[src/rtl/r2_prod_round.sv]
// r2_prod_round: normalize, round and pack a 24x24 radix-2 mantissa product into single precision.
// Latency: 2 cycles from input handshake to o_valid (S1 normalize, S2 round/pack), one result per cycle.
// Backpressure: elastic; a stage advances when empty or when the stage after it advances; o_ready is combinational.
//
// Ports:
//   i_clk, i_rst                  clock, asynchronous active-high reset
//   i_valid/o_ready               input handshake for i_product, i_exp_a, i_exp_b, i_sign
//   o_valid/i_ready               output handshake for o_sign, o_exp, o_mant and the status flags
//   o_overflow/underflow/inexact  status flags, meaningful only while o_valid=1
// Configuration: define R2_PROD_ROUND_RNE_EN for round-to-nearest-even; otherwise the mantissa is truncated.
module r2_prod_round #(
  parameter int BIAS = 127
) (
  input  logic        i_clk,
  input  logic        i_rst,
  input  logic        i_valid,
  output logic        o_ready,
  input  logic [47:0] i_product,
  input  logic [7:0]  i_exp_a,
  input  logic [7:0]  i_exp_b,
  input  logic        i_sign,
  output logic        o_valid,
  input  logic        i_ready,
  output logic        o_sign,
  output logic [7:0]  o_exp,
  output logic [22:0] o_mant,
  output logic        o_overflow,
  output logic        o_underflow,
  output logic        o_inexact
);

  localparam logic [9:0] BIAS_W = 10'(BIAS);

  // Handshake
  logic adv1, adv2;

  // Stage 1 (normalized product)
  logic        s1_valid_q, s1_valid_d;
  logic        s1_sign_q,  s1_sign_d;
  logic        s1_zero_q,  s1_zero_d;
  logic [22:0] s1_mant_q,  s1_mant_d;
  logic        s1_g_q,     s1_g_d;
  logic        s1_s_q,     s1_s_d;
  logic [9:0]  s1_exp_q,   s1_exp_d;   // two's complement, never wraps for 8-bit inputs

  // Stage 2 (packed result, drives the outputs directly)
  logic        s2_valid_q, s2_valid_d;
  logic        s2_sign_q,  s2_sign_d;
  logic [7:0]  s2_exp_q,   s2_exp_d;
  logic [22:0] s2_mant_q,  s2_mant_d;
  logic        s2_ovf_q,   s2_ovf_d;
  logic        s2_unf_q,   s2_unf_d;
  logic        s2_inx_q,   s2_inx_d;

  // Rounding datapath
  logic        round_inc;
  logic [23:0] mant_sum;
  logic [9:0]  exp_r;

  assign adv2    = ~s2_valid_q | i_ready;
  assign adv1    = ~s1_valid_q | adv2;
  assign o_ready = adv1;

  // S1: pick the leading-one position (bit 47 or 46) and split off guard and sticky.
  always_comb begin
    s1_valid_d = s1_valid_q;
    s1_sign_d  = s1_sign_q;
    s1_zero_d  = s1_zero_q;
    s1_mant_d  = s1_mant_q;
    s1_g_d     = s1_g_q;
    s1_s_d     = s1_s_q;
    s1_exp_d   = s1_exp_q;
    if (adv1) begin
      s1_valid_d = i_valid;
      if (i_valid) begin
        s1_sign_d = i_sign;
        s1_zero_d = (i_product == 48'd0);
        s1_exp_d  = {2'b00, i_exp_a} + {2'b00, i_exp_b} - BIAS_W + {9'd0, i_product[47]};
        if (i_product[47]) begin
          s1_mant_d = i_product[46:24];
          s1_g_d    = i_product[23];
          s1_s_d    = |i_product[22:0];
        end else begin
          s1_mant_d = i_product[45:23];
          s1_g_d    = i_product[22];
          s1_s_d    = |i_product[21:0];
        end
      end
    end
  end

  // S2: round, absorb a mantissa carry into the exponent, then clamp to the representable range.
  always_comb begin
`ifdef R2_PROD_ROUND_RNE_EN
    round_inc = s1_g_q & (s1_s_q | s1_mant_q[0]);
`else
    round_inc = 1'b0;
`endif
    // An all-ones mantissa rolling over leaves mant_sum[22:0]=0 and carries into the exponent.
    mant_sum = {1'b0, s1_mant_q} + {23'd0, round_inc};
    exp_r    = s1_exp_q + {9'd0, mant_sum[23]};

    s2_valid_d = s2_valid_q;
    s2_sign_d  = s2_sign_q;
    s2_exp_d   = s2_exp_q;
    s2_mant_d  = s2_mant_q;
    s2_ovf_d   = s2_ovf_q;
    s2_unf_d   = s2_unf_q;
    s2_inx_d   = s2_inx_q;
    if (adv2) begin
      s2_valid_d = s1_valid_q;
      if (s1_valid_q) begin
        s2_sign_d = s1_sign_q;
        s2_exp_d  = exp_r[7:0];
        s2_mant_d = mant_sum[22:0];
        s2_ovf_d  = 1'b0;
        s2_unf_d  = 1'b0;
        s2_inx_d  = s1_g_q | s1_s_q;
        if (s1_zero_q) begin
          s2_exp_d  = 8'd0;
          s2_mant_d = 23'd0;
          s2_inx_d  = 1'b0;
        end else if ($signed(exp_r) >= 10'sd255) begin
          s2_exp_d  = 8'd255;
          s2_mant_d = 23'd0;
          s2_ovf_d  = 1'b1;
        end else if ($signed(exp_r) <= 10'sd0) begin
          // Flush to zero: the discarded value is always lost, so the result is inexact.
          s2_exp_d  = 8'd0;
          s2_mant_d = 23'd0;
          s2_unf_d  = 1'b1;
          s2_inx_d  = 1'b1;
        end
      end
    end
  end

  always_ff @(posedge i_clk or posedge i_rst) begin
    if (i_rst) begin
      s1_valid_q <= 1'b0;
      s1_sign_q  <= 1'b0;
      s1_zero_q  <= 1'b0;
      s1_mant_q  <= 23'd0;
      s1_g_q     <= 1'b0;
      s1_s_q     <= 1'b0;
      s1_exp_q   <= 10'd0;
      s2_valid_q <= 1'b0;
      s2_sign_q  <= 1'b0;
      s2_exp_q   <= 8'd0;
      s2_mant_q  <= 23'd0;
      s2_ovf_q   <= 1'b0;
      s2_unf_q   <= 1'b0;
      s2_inx_q   <= 1'b0;
    end else begin
      s1_valid_q <= s1_valid_d;
      s1_sign_q  <= s1_sign_d;
      s1_zero_q  <= s1_zero_d;
      s1_mant_q  <= s1_mant_d;
      s1_g_q     <= s1_g_d;
      s1_s_q     <= s1_s_d;
      s1_exp_q   <= s1_exp_d;
      s2_valid_q <= s2_valid_d;
      s2_sign_q  <= s2_sign_d;
      s2_exp_q   <= s2_exp_d;
      s2_mant_q  <= s2_mant_d;
      s2_ovf_q   <= s2_ovf_d;
      s2_unf_q   <= s2_unf_d;
      s2_inx_q   <= s2_inx_d;
    end
  end

  assign o_valid     = s2_valid_q;
  assign o_sign      = s2_sign_q;
  assign o_exp       = s2_exp_q;
  assign o_mant      = s2_mant_q;
  assign o_overflow  = s2_ovf_q;
  assign o_underflow = s2_unf_q;
  assign o_inexact   = s2_inx_q;

endmodule

[config.mk]
export PLATFORM = ihp-sg13g2
export DESIGN_NAME = r2_prod_round
export DESIGN_NICKNAME = d
export VERILOG_FILES = /design/src/rtl/r2_prod_round.sv
export SDC_FILE = /design/constraint.sdc
export NUM_CORES = 1
export LEC_CHECK = 0
export CORE_UTILIZATION = 62
export DETAILED_ROUTE_END_ITERATION = 7
export DONT_BUFFER_PORTS = 1
export PLACE_DENSITY = 0.92
export SLEW_MARGIN = 20
export SYNTH_ARGS = -nofsm -noshare
export SYNTH_HDL_FRONTEND = slang
export SYNTH_SLANG_ARGS = --single-unit
[constraint.sdc]
create_clock -name i_clk -period 1.8 [get_ports i_clk]
set_input_delay 0.09 -clock i_clk [delete_from_list [all_inputs] [get_ports i_clk]]
set_output_delay 0.09 -clock i_clk [all_outputs]
set_load 0.05 [all_outputs]
; After elaboration in Yosys (flattened, before gate mapping)
; Index checks and enable logic that the tools add are counted.
[word_totals]
reg_bits = 74
in_bits = 69
wordCells = 46
[op_classes]
addsub = 3
n_lt_le_gt_ge = 2
n_mux = 17
bitwise = 5
n_reduce_logical = 5
[op_table]
columns = op, n
row1 = $mux W23, 4
row2 = $logic_not A48 Y1, 1
row3 = $mux W8, 3
row4 = $reduce_or A23 Y1, 1
row5 = $reduce_or A22 Y1, 1
row6 = $add A10 B1 Y10, 1
row7 = $ge A10 B9 Y1 const B, 1
row8 = $le A10 B1 Y1 const B, 1
row9 = $mux W1, 10
row10 = $sub A9 B7 Y10 const B, 1
row11 = $add A8 B8 Y9, 1
row12 = $reduce_and A2 Y1, 2
row13 = $or A1 B1 Y1, 3
row14 = $not A1 Y1, 2

; Longest topological paths before layout
; Gate-level depths: netlist (run 1).
[depth]
depth_word = 4
depth_mapped = 10

; Least setup slack after synthesis (run 1)
; No wires, ideal clock.
[synth_timing]
kind = register to register
start = register s2_valid_q (netlist: o_valid)
end = register s1_s_q
setup_ps = 129
t_arrival_ps = 1487
required_ps = 1671
slack_ps = 185
path_stages_with_launch = 6
synth_period_minus_slack_ps = 1615
path_cell_list = dfrbpq_1 -> nand3b_1 -> nand2_1 -> buf_1 -> buf_1 -> a22oi_1
[synth_via]
elab_chain_cells = 4
[synth_lines]
columns = item, line
row1 = start: declaration, 47  ; logic s2_valid_q, s2_valid_d;
row2 = start signal: assignment, 162  ; s2_valid_q <= s2_valid_d;
row3 = $not A1 Y1, 60  ; assign adv2 = ~s2_valid_q | i_ready;
row4 = $or A1 B1 Y1, 60
row5 = $or A1 B1 Y1, 61  ; assign adv1 = ~s1_valid_q | adv2;
row6 = net o_ready, 17  ; output logic o_ready,
row7 = $reduce_and A2 Y1 (no source line), -
row8 = end signal: assignment, 160  ; s1_s_q <= s1_s_d;
row9 = end: declaration, 43  ; logic s1_s_q, s1_s_d;
; The timed path passes the listed nets, and every way through them passes these cells.
; A chain may end at the register's enable or synchronous reset.

; Worst setup path in the final report (run 1)
[layout_timing]
start = register s2_valid_q (netlist: o_valid)
end = register s1_s_q
[layout_via]
elab_chain_cells = 4
[layout_lines]
columns = item, line
row1 = $not A1 Y1, 60
row2 = $or A1 B1 Y1, 60
row3 = $or A1 B1 Y1, 61
row4 = $reduce_and A2 Y1 (no source line), -
; No other way between the ends.

==> results.yml, run 1 <==
run_status:
  status: "complete, but fails checks"
  violations: "fanout limit"
cells_and_area:
  area_growth_pct: 21.55
  fin_cells: 504
  nFillCells: 381
  regArea_mm2: 0.003625
  utilization_pct: 77.09
  multiInputGateArea_mm2: 0.002709
  drive_gt1_share_pct: 4.365
  postLayoutCellArea_mm2: 0.008158
  num_antenna_cells: 0
  nets: 569
clock_tree:
  root_buffer: "buf_4"
  clkSinkCount: 74
  cts_tree: "built"
  path_clk_slew_ps: 30
  clockBufferDepth: 2
  cts_setup_buffers: 0
  numCtsBuffers: 17
  h-tree-depth: 4
  clk_latency_ps: 330
sta:
  hold_viol: 0
  drv_slew: 0
  fmax_mhz: 587.1
  setup-tns-final_ps: 0
  skew_ps: 6.675
  worst_pin_slew_ps: 294.9
  layout_min_cycle_time_ps: 1703
  setup_viol: 0
  rsz0062_at_grt: "false"
  drv_fanout: 1
  post-route-period-util_pct: 94.63
  max_slew_margin_pct: 88.24
route:
  drt_iter0_drc: 377
  postRouteAntennaNets: 0
  first_pass_iters: 5
  drt_wl_total_um: 15980
  wl_per_cell_um: 31.70
  vias_per_cell: 7.151
  dr_total_vias: 3604
  drc: 0
floorplan:
  fp-row-count: 27
  ios: 106
  start_util_pct: 63.43
  die_height_um: 139.0
  core_region_area_mm2: 0.01058
  fp.dieW_um: 139.0
  tap_cells: 0
  die_area_mm2: 0.01933
setup_path:
  r2r_slack_ps: 100
  critPathMaxFanout: 7
  worstRegToRegCells: 7
  cp-end-kind: "flip-flop"
  crit_type: "reg2reg"
  r2r_start: "o_valid"
  worstPathArrival_ps: 1910
  rr_endpoint: "s1_s_q"
  crit_path_start_kind: "flip-flop"
  worstPathRequired_ps: 2010
power:
  power_leakage_nw: 225.4
  p_per_area_mw_per_mm2: 583.9
  ir_drop_mv: 5.690
  power.total_mw: 4.763
logic_synthesis:
  synth_common_cells: "dfrbpq_1, nand2_1, o21ai_1"
  synth_nets: 477
  ys_warn_count: 1
  synth_cell_type_count: 29
  synth_area_leader_cell: "dfrbpq_1"
  synth_cells: 408
  ys_seq_area_share_pct: 54.02
  syn-cell-area_mm2: 0.006711
  synth_flop_cell: "dfrbpq_1"
  synth_area_leaders: "dfrbpq_1, o21ai_1, nand2_1"
  yosysTopAreaCellShare_pct: 54.02
  synth-seq-cells: 74
  yosysMostFrequentCell: "dfrbpq_1"
  syn_area_per_cell_um2: 16.45
min_path:
  hold_path_class: "in2reg"
  hold_depth: 3
  min_to: "s1_exp_q[5]"
  hp-start: "i_exp_a[5]"
placement:
  place_inst: 424
  io_buffers: 0
  dp_hpwl_um: 10130
  place.gp.congestion: 0.6440
  dpl-instance-area_mm2: 0.006808
global_route:
  grt-ovfl-total: 0
  grt_pass1_wl_um: 24660
  first_global_vias: 3381
  grtUsageTotal_pct: 11.50
  grt_max_degree: 48
  antenna_found_initial: 0
flow_run:
  cap_violations: 0
routing by layer:
layer | routed length [um] | vias up | track usage (%)
Metal1 | - | 1667 | -
Metal2 | 8303 | 1689 | 32.01
Metal3 | 6242 | 242 | 15.34
Metal4 | 1426 | 6 | 0.9165
Metal5 | 7 | - | 0
worst max-delay path, cell delays in order, from the launching register on:
cell and delay [ps]:
dfrbpq_1 180, buf_1 190, nand3b_1 120, nand2_2 140
buf_1 200, nor3_1 240, a22oi_1 100, dlygate4sd3_1 410
power breakdown:
group / total [mW] / switching (mW) / internal [mW]
registers: 3.10 / 0.475 / 2.63
logic: 0.532 / 0.275 / 0.257
clock network: 1.13 / 0.449 / 0.678
total: 4.76 / 1.20 / 3.56
flip-flops by register name (all words and copies together), names as in the netlist, 8 cells and up:
register / count
o_exp: 8
o_mant: 23
s1_exp_q: 10
s1_mant_q: 23
layout make-up:
cell class	count	area share, %
Sequential cell	74	44.44
Multi-Input combinational cell	275	33.21
Timing Repair Buffer	93	14.55
Clock buffer	17	4.804
Inverter	39	2.602
Clock inverter	6	0.4004
timing repair:
action,4_1_cts,5_1_grt
setup endpoints to repair,0,1
hold endpoints to repair,32,1
resized for setup,0,1
hold buffers,55,1
logic make-up (layout without fill, tap and decap cells):
| logic type | after synthesis | count (layout) | synth area share (%) |
|---|---|---|---|
| buffers and inverters | 59 | 155 | 5.678 |
| AOI/OAI and AO/OA | 111 | 111 | 16.70 |
| DFF | 74 | 74 | 54.02 |
| xor gates and xnor gates | 18 | 18 | 3.894 |
| and+or+nand+nor | 143 | 143 | 18.90 |
| muxes | 3 | 3 | 0.8111 |
worst max-delay path by stage:
stage | slack, ps | cells after the start | endpoint | start
after CTS | 100 | 7 | s1_s_q | o_valid
after floorplan | 180 | 5 | s1_s_q | o_valid
after detailed placement | 450 | 7 | s1_mant_q[5] | o_valid
final | 100 | 7 | s1_s_q | o_valid
after global routing | 40 | 7 | s1_s_q | o_valid
after global placement | 490 | 7 | s1_zero_q | o_valid
per-stage QoR:
step	setup WS [ps]	hold WS [ps]
6_report	96.71	11.63
3_5_place_dp	449.2	195.2
5_1_grt	43.00	3.186
3_3_place_gp	489.5	189.7
2_1_floorplan	184.6	186.8
4_1_cts	104.9	0.4444
cell usage in the layout (no fill, tap or decap), types with 11 or more instances in the layout:
| master | count |
|---|---|
| a21oi_1 | 30 |
| a22oi_1 | 26 |
| and2_1 | 11 |
| buf_1 | 35 |
| buf_8 | 16 |
| dfrbpq_1 | 74 |
| dlygate4sd3_1 | 56 |
| inv_1 | 45 |
| nand2_1 | 44 |
| nor2_1 | 12 |
| nor2b_1 | 25 |
| nor4_1 | 13 |
| o21ai_1 | 41 |
| xnor2_1 | 13 |
Power figures use the tool's default switching activity.
==> run 2, diff against run 1 <==
--- a/config.mk
+++ b/config.mk
@@ -8,6 +8,7 @@
 export CORE_UTILIZATION = 62
 export DETAILED_ROUTE_END_ITERATION = 7
 export DONT_BUFFER_PORTS = 1
+export MAX_ROUTING_LAYER = Metal4
 export PLACE_DENSITY = 0.92
 export SLEW_MARGIN = 20
 export SYNTH_ARGS = -nofsm -noshare
==> run 2 against run 1 <==
Compared with the run above:
- the run still ends with fanout limit unresolved
- worst setup slack worse by 17 ps
- utilization unchanged
- cell count unchanged
- first-iteration DRC count up 2.4%
- largest cell class unchanged
- largest power group unchanged
==> results.yml, run 2 (synthesis results as in run 1) <==
global_route:
  first_global_vias: 3406
  grt_pass1_wl_um: 24760
  grt_max_degree: 48
  grt-ovfl-total: 0
  antenna_found_initial: 0
  grtUsageTotal_pct: 15.99
placement:
  dpl-instance-area_mm2: 0.006808
  place_inst: 424
  io_buffers: 0
  dp_hpwl_um: 10130
  place.gp.congestion: 0.8143
cells_and_area:
  nets: 569
  mostFrequentLayoutCells: "dfrbpq_1, dlygate4sd3_1, inv_1, nand2_1, o21ai_1"
  num_antenna_cells: 0
  layout_commonest_cell: "dfrbpq_1"
  postLayoutCellArea_mm2: 0.008158
  fin_cells: 504
  nFillCells: 381
  area_growth_pct: 21.55
  drive_gt1_share_pct: 4.365
clock_tree:
  h-tree-depth: 4
  numCtsBuffers: 17
  clk_latency_ps: 330
  path_clk_slew_ps: 30
  cts_setup_buffers: 0
  clockBufferDepth: 2
  root_buffer: "buf_4"
  clkSinkCount: 74
  cts_tree: "built"
power:
  internal-power_mw: 3.564
  p_per_area_mw_per_mm2: 584.3
  clockPowerShare_pct: 23.8
  p_seq_share_pct: 65.1
  ir_drop_mv: 5.706
  power_leakage_nw: 225.4
  power.total_mw: 4.767
  net-switching-power_mw: 1.202
  power_frac_comb_pct: 11.2
  swShare_pct: 25.22
floorplan:
  die_height_um: 139.0
  die_area_mm2: 0.01933
  fp.dieW_um: 139.0
  start_util_pct: 63.43
  ios: 106
  fp-row-count: 27
  core_region_area_mm2: 0.01058
  tap_cells: 0
setup_path:
  r2r_start: "o_valid"
  cp-startpoint: "o_valid"
  r2r_slack_ps: 80
  endpoint: "s1_s_q"
  worstPathArrival_ps: 1930
  rr_endpoint: "s1_s_q"
  worstRegToRegCells: 7
  critPathMaxFanout: 7
  worstPathRequired_ps: 2010
  cp-end-kind: "flip-flop"
  crit_type: "reg2reg"
  crit_path_start_kind: "flip-flop"
run_status:
  status: "complete, but fails checks"
  violations: "fanout limit"
sta:
  setup-tns-final_ps: 0
  layout_min_cycle_time_ps: 1720
  hold_viol: 0
  setup_viol: 0
  rsz0062_at_grt: "false"
  drv_fanout: 1
  worst_pin_slew_ps: 297.1
  fmax_mhz: 581.4
  max_slew_margin_pct: 88.15
  post-route-period-util_pct: 95.55
  skew_ps: 6.988
  drv_slew: 0
route:
  vias_per_cell: 7.129
  dr_total_vias: 3593
  drt_wl_total_um: 16060
  wl_per_cell_um: 31.87
  first_pass_iters: 5
  postRouteAntennaNets: 0
  drc: 0
  drt_iter0_drc: 386
min_path:
  hold_path_class: "in2reg"
flow_run:
  cap_violations: 0
[run 2: cell counts in the layout (fill, tap and decap cells not counted)]
Identical to the previous run, type by type.
[run 2: worst max-delay path: stages (launching register included)]
cell           delay (ps)
dfrbpq_1              180
buf_1                 190
nand3b_1              120
nand2_2               150
buf_1                 200
nor3_1                250
a22oi_1               110
dlygate4sd3_1         410
[run 2: layout make-up]
cell class                 instances  area [um^2]  area share (%)
multi-input combinational        275         2709           33.21
inverter                          39        212.3           2.602
timing repair buffer              93         1187           14.55
clock buffer                      17        391.9           4.804
clock inverter                     6        32.66          0.4004
sequential                        74         3625           44.44
[run 2: per-stage QoR]
step / utilization (%) / hold WS [ps] / setup WS (ps)
after floorplan: - / 186.8 / 184.6
after global placement: 64.33 / 189.7 / 489.5
after detailed placement: 64.33 / 195.2 / 449.2
after CTS: 76.83 / 0.4444 / 104.9
after global routing: 77.09 / 4.221 / 45.46
final: 77.09 / 9.147 / 80.06
[run 2: metal layers]
layer   vias up  wire length [um]  GRT usage, %
Metal1     1665                 -             -
Metal2     1725              8474         31.79
Metal3      203              6299         15.34
Metal4        0              1289         1.061
Metal5        -                 0             -
[run 2: what timing repair did]
action	CTS	global route
hold buffers	55	1
gates resized for setup	0	1
setup endpoints to repair	0	1
hold endpoints to repair	32	1
[run 2: power groups by stage]
stage / clock network (mW) / logic, mW / registers (mW)
3_5_place_dp: 0 / 0.400 / 3.12
3_3_place_gp: 0 / 0.378 / 3.11
5_1_grt: 1.21 / 0.586 / 3.13
6_report: 1.13 / 0.532 / 3.10
2_1_floorplan: 0 / 0.330 / 3.05
4_1_cts: 1.11 / 0.497 / 3.10
[run 2: how the worst min path moves through the flow]
stage | start | slack [ps] | endpoint | cells after the start
2_1_floorplan | i_valid | 190 | s1_valid_q | 1
3_3_place_gp | i_valid | 190 | s1_valid_q | 1
3_5_place_dp | i_valid | 200 | s1_valid_q | 1
4_1_cts | i_product[28] | 0.4 | s1_zero_q | 5
5_1_grt | i_exp_a[5] | 4 | s1_exp_q[5] | 3
6_report | i_exp_a[5] | 9 | s1_exp_q[5] | 3
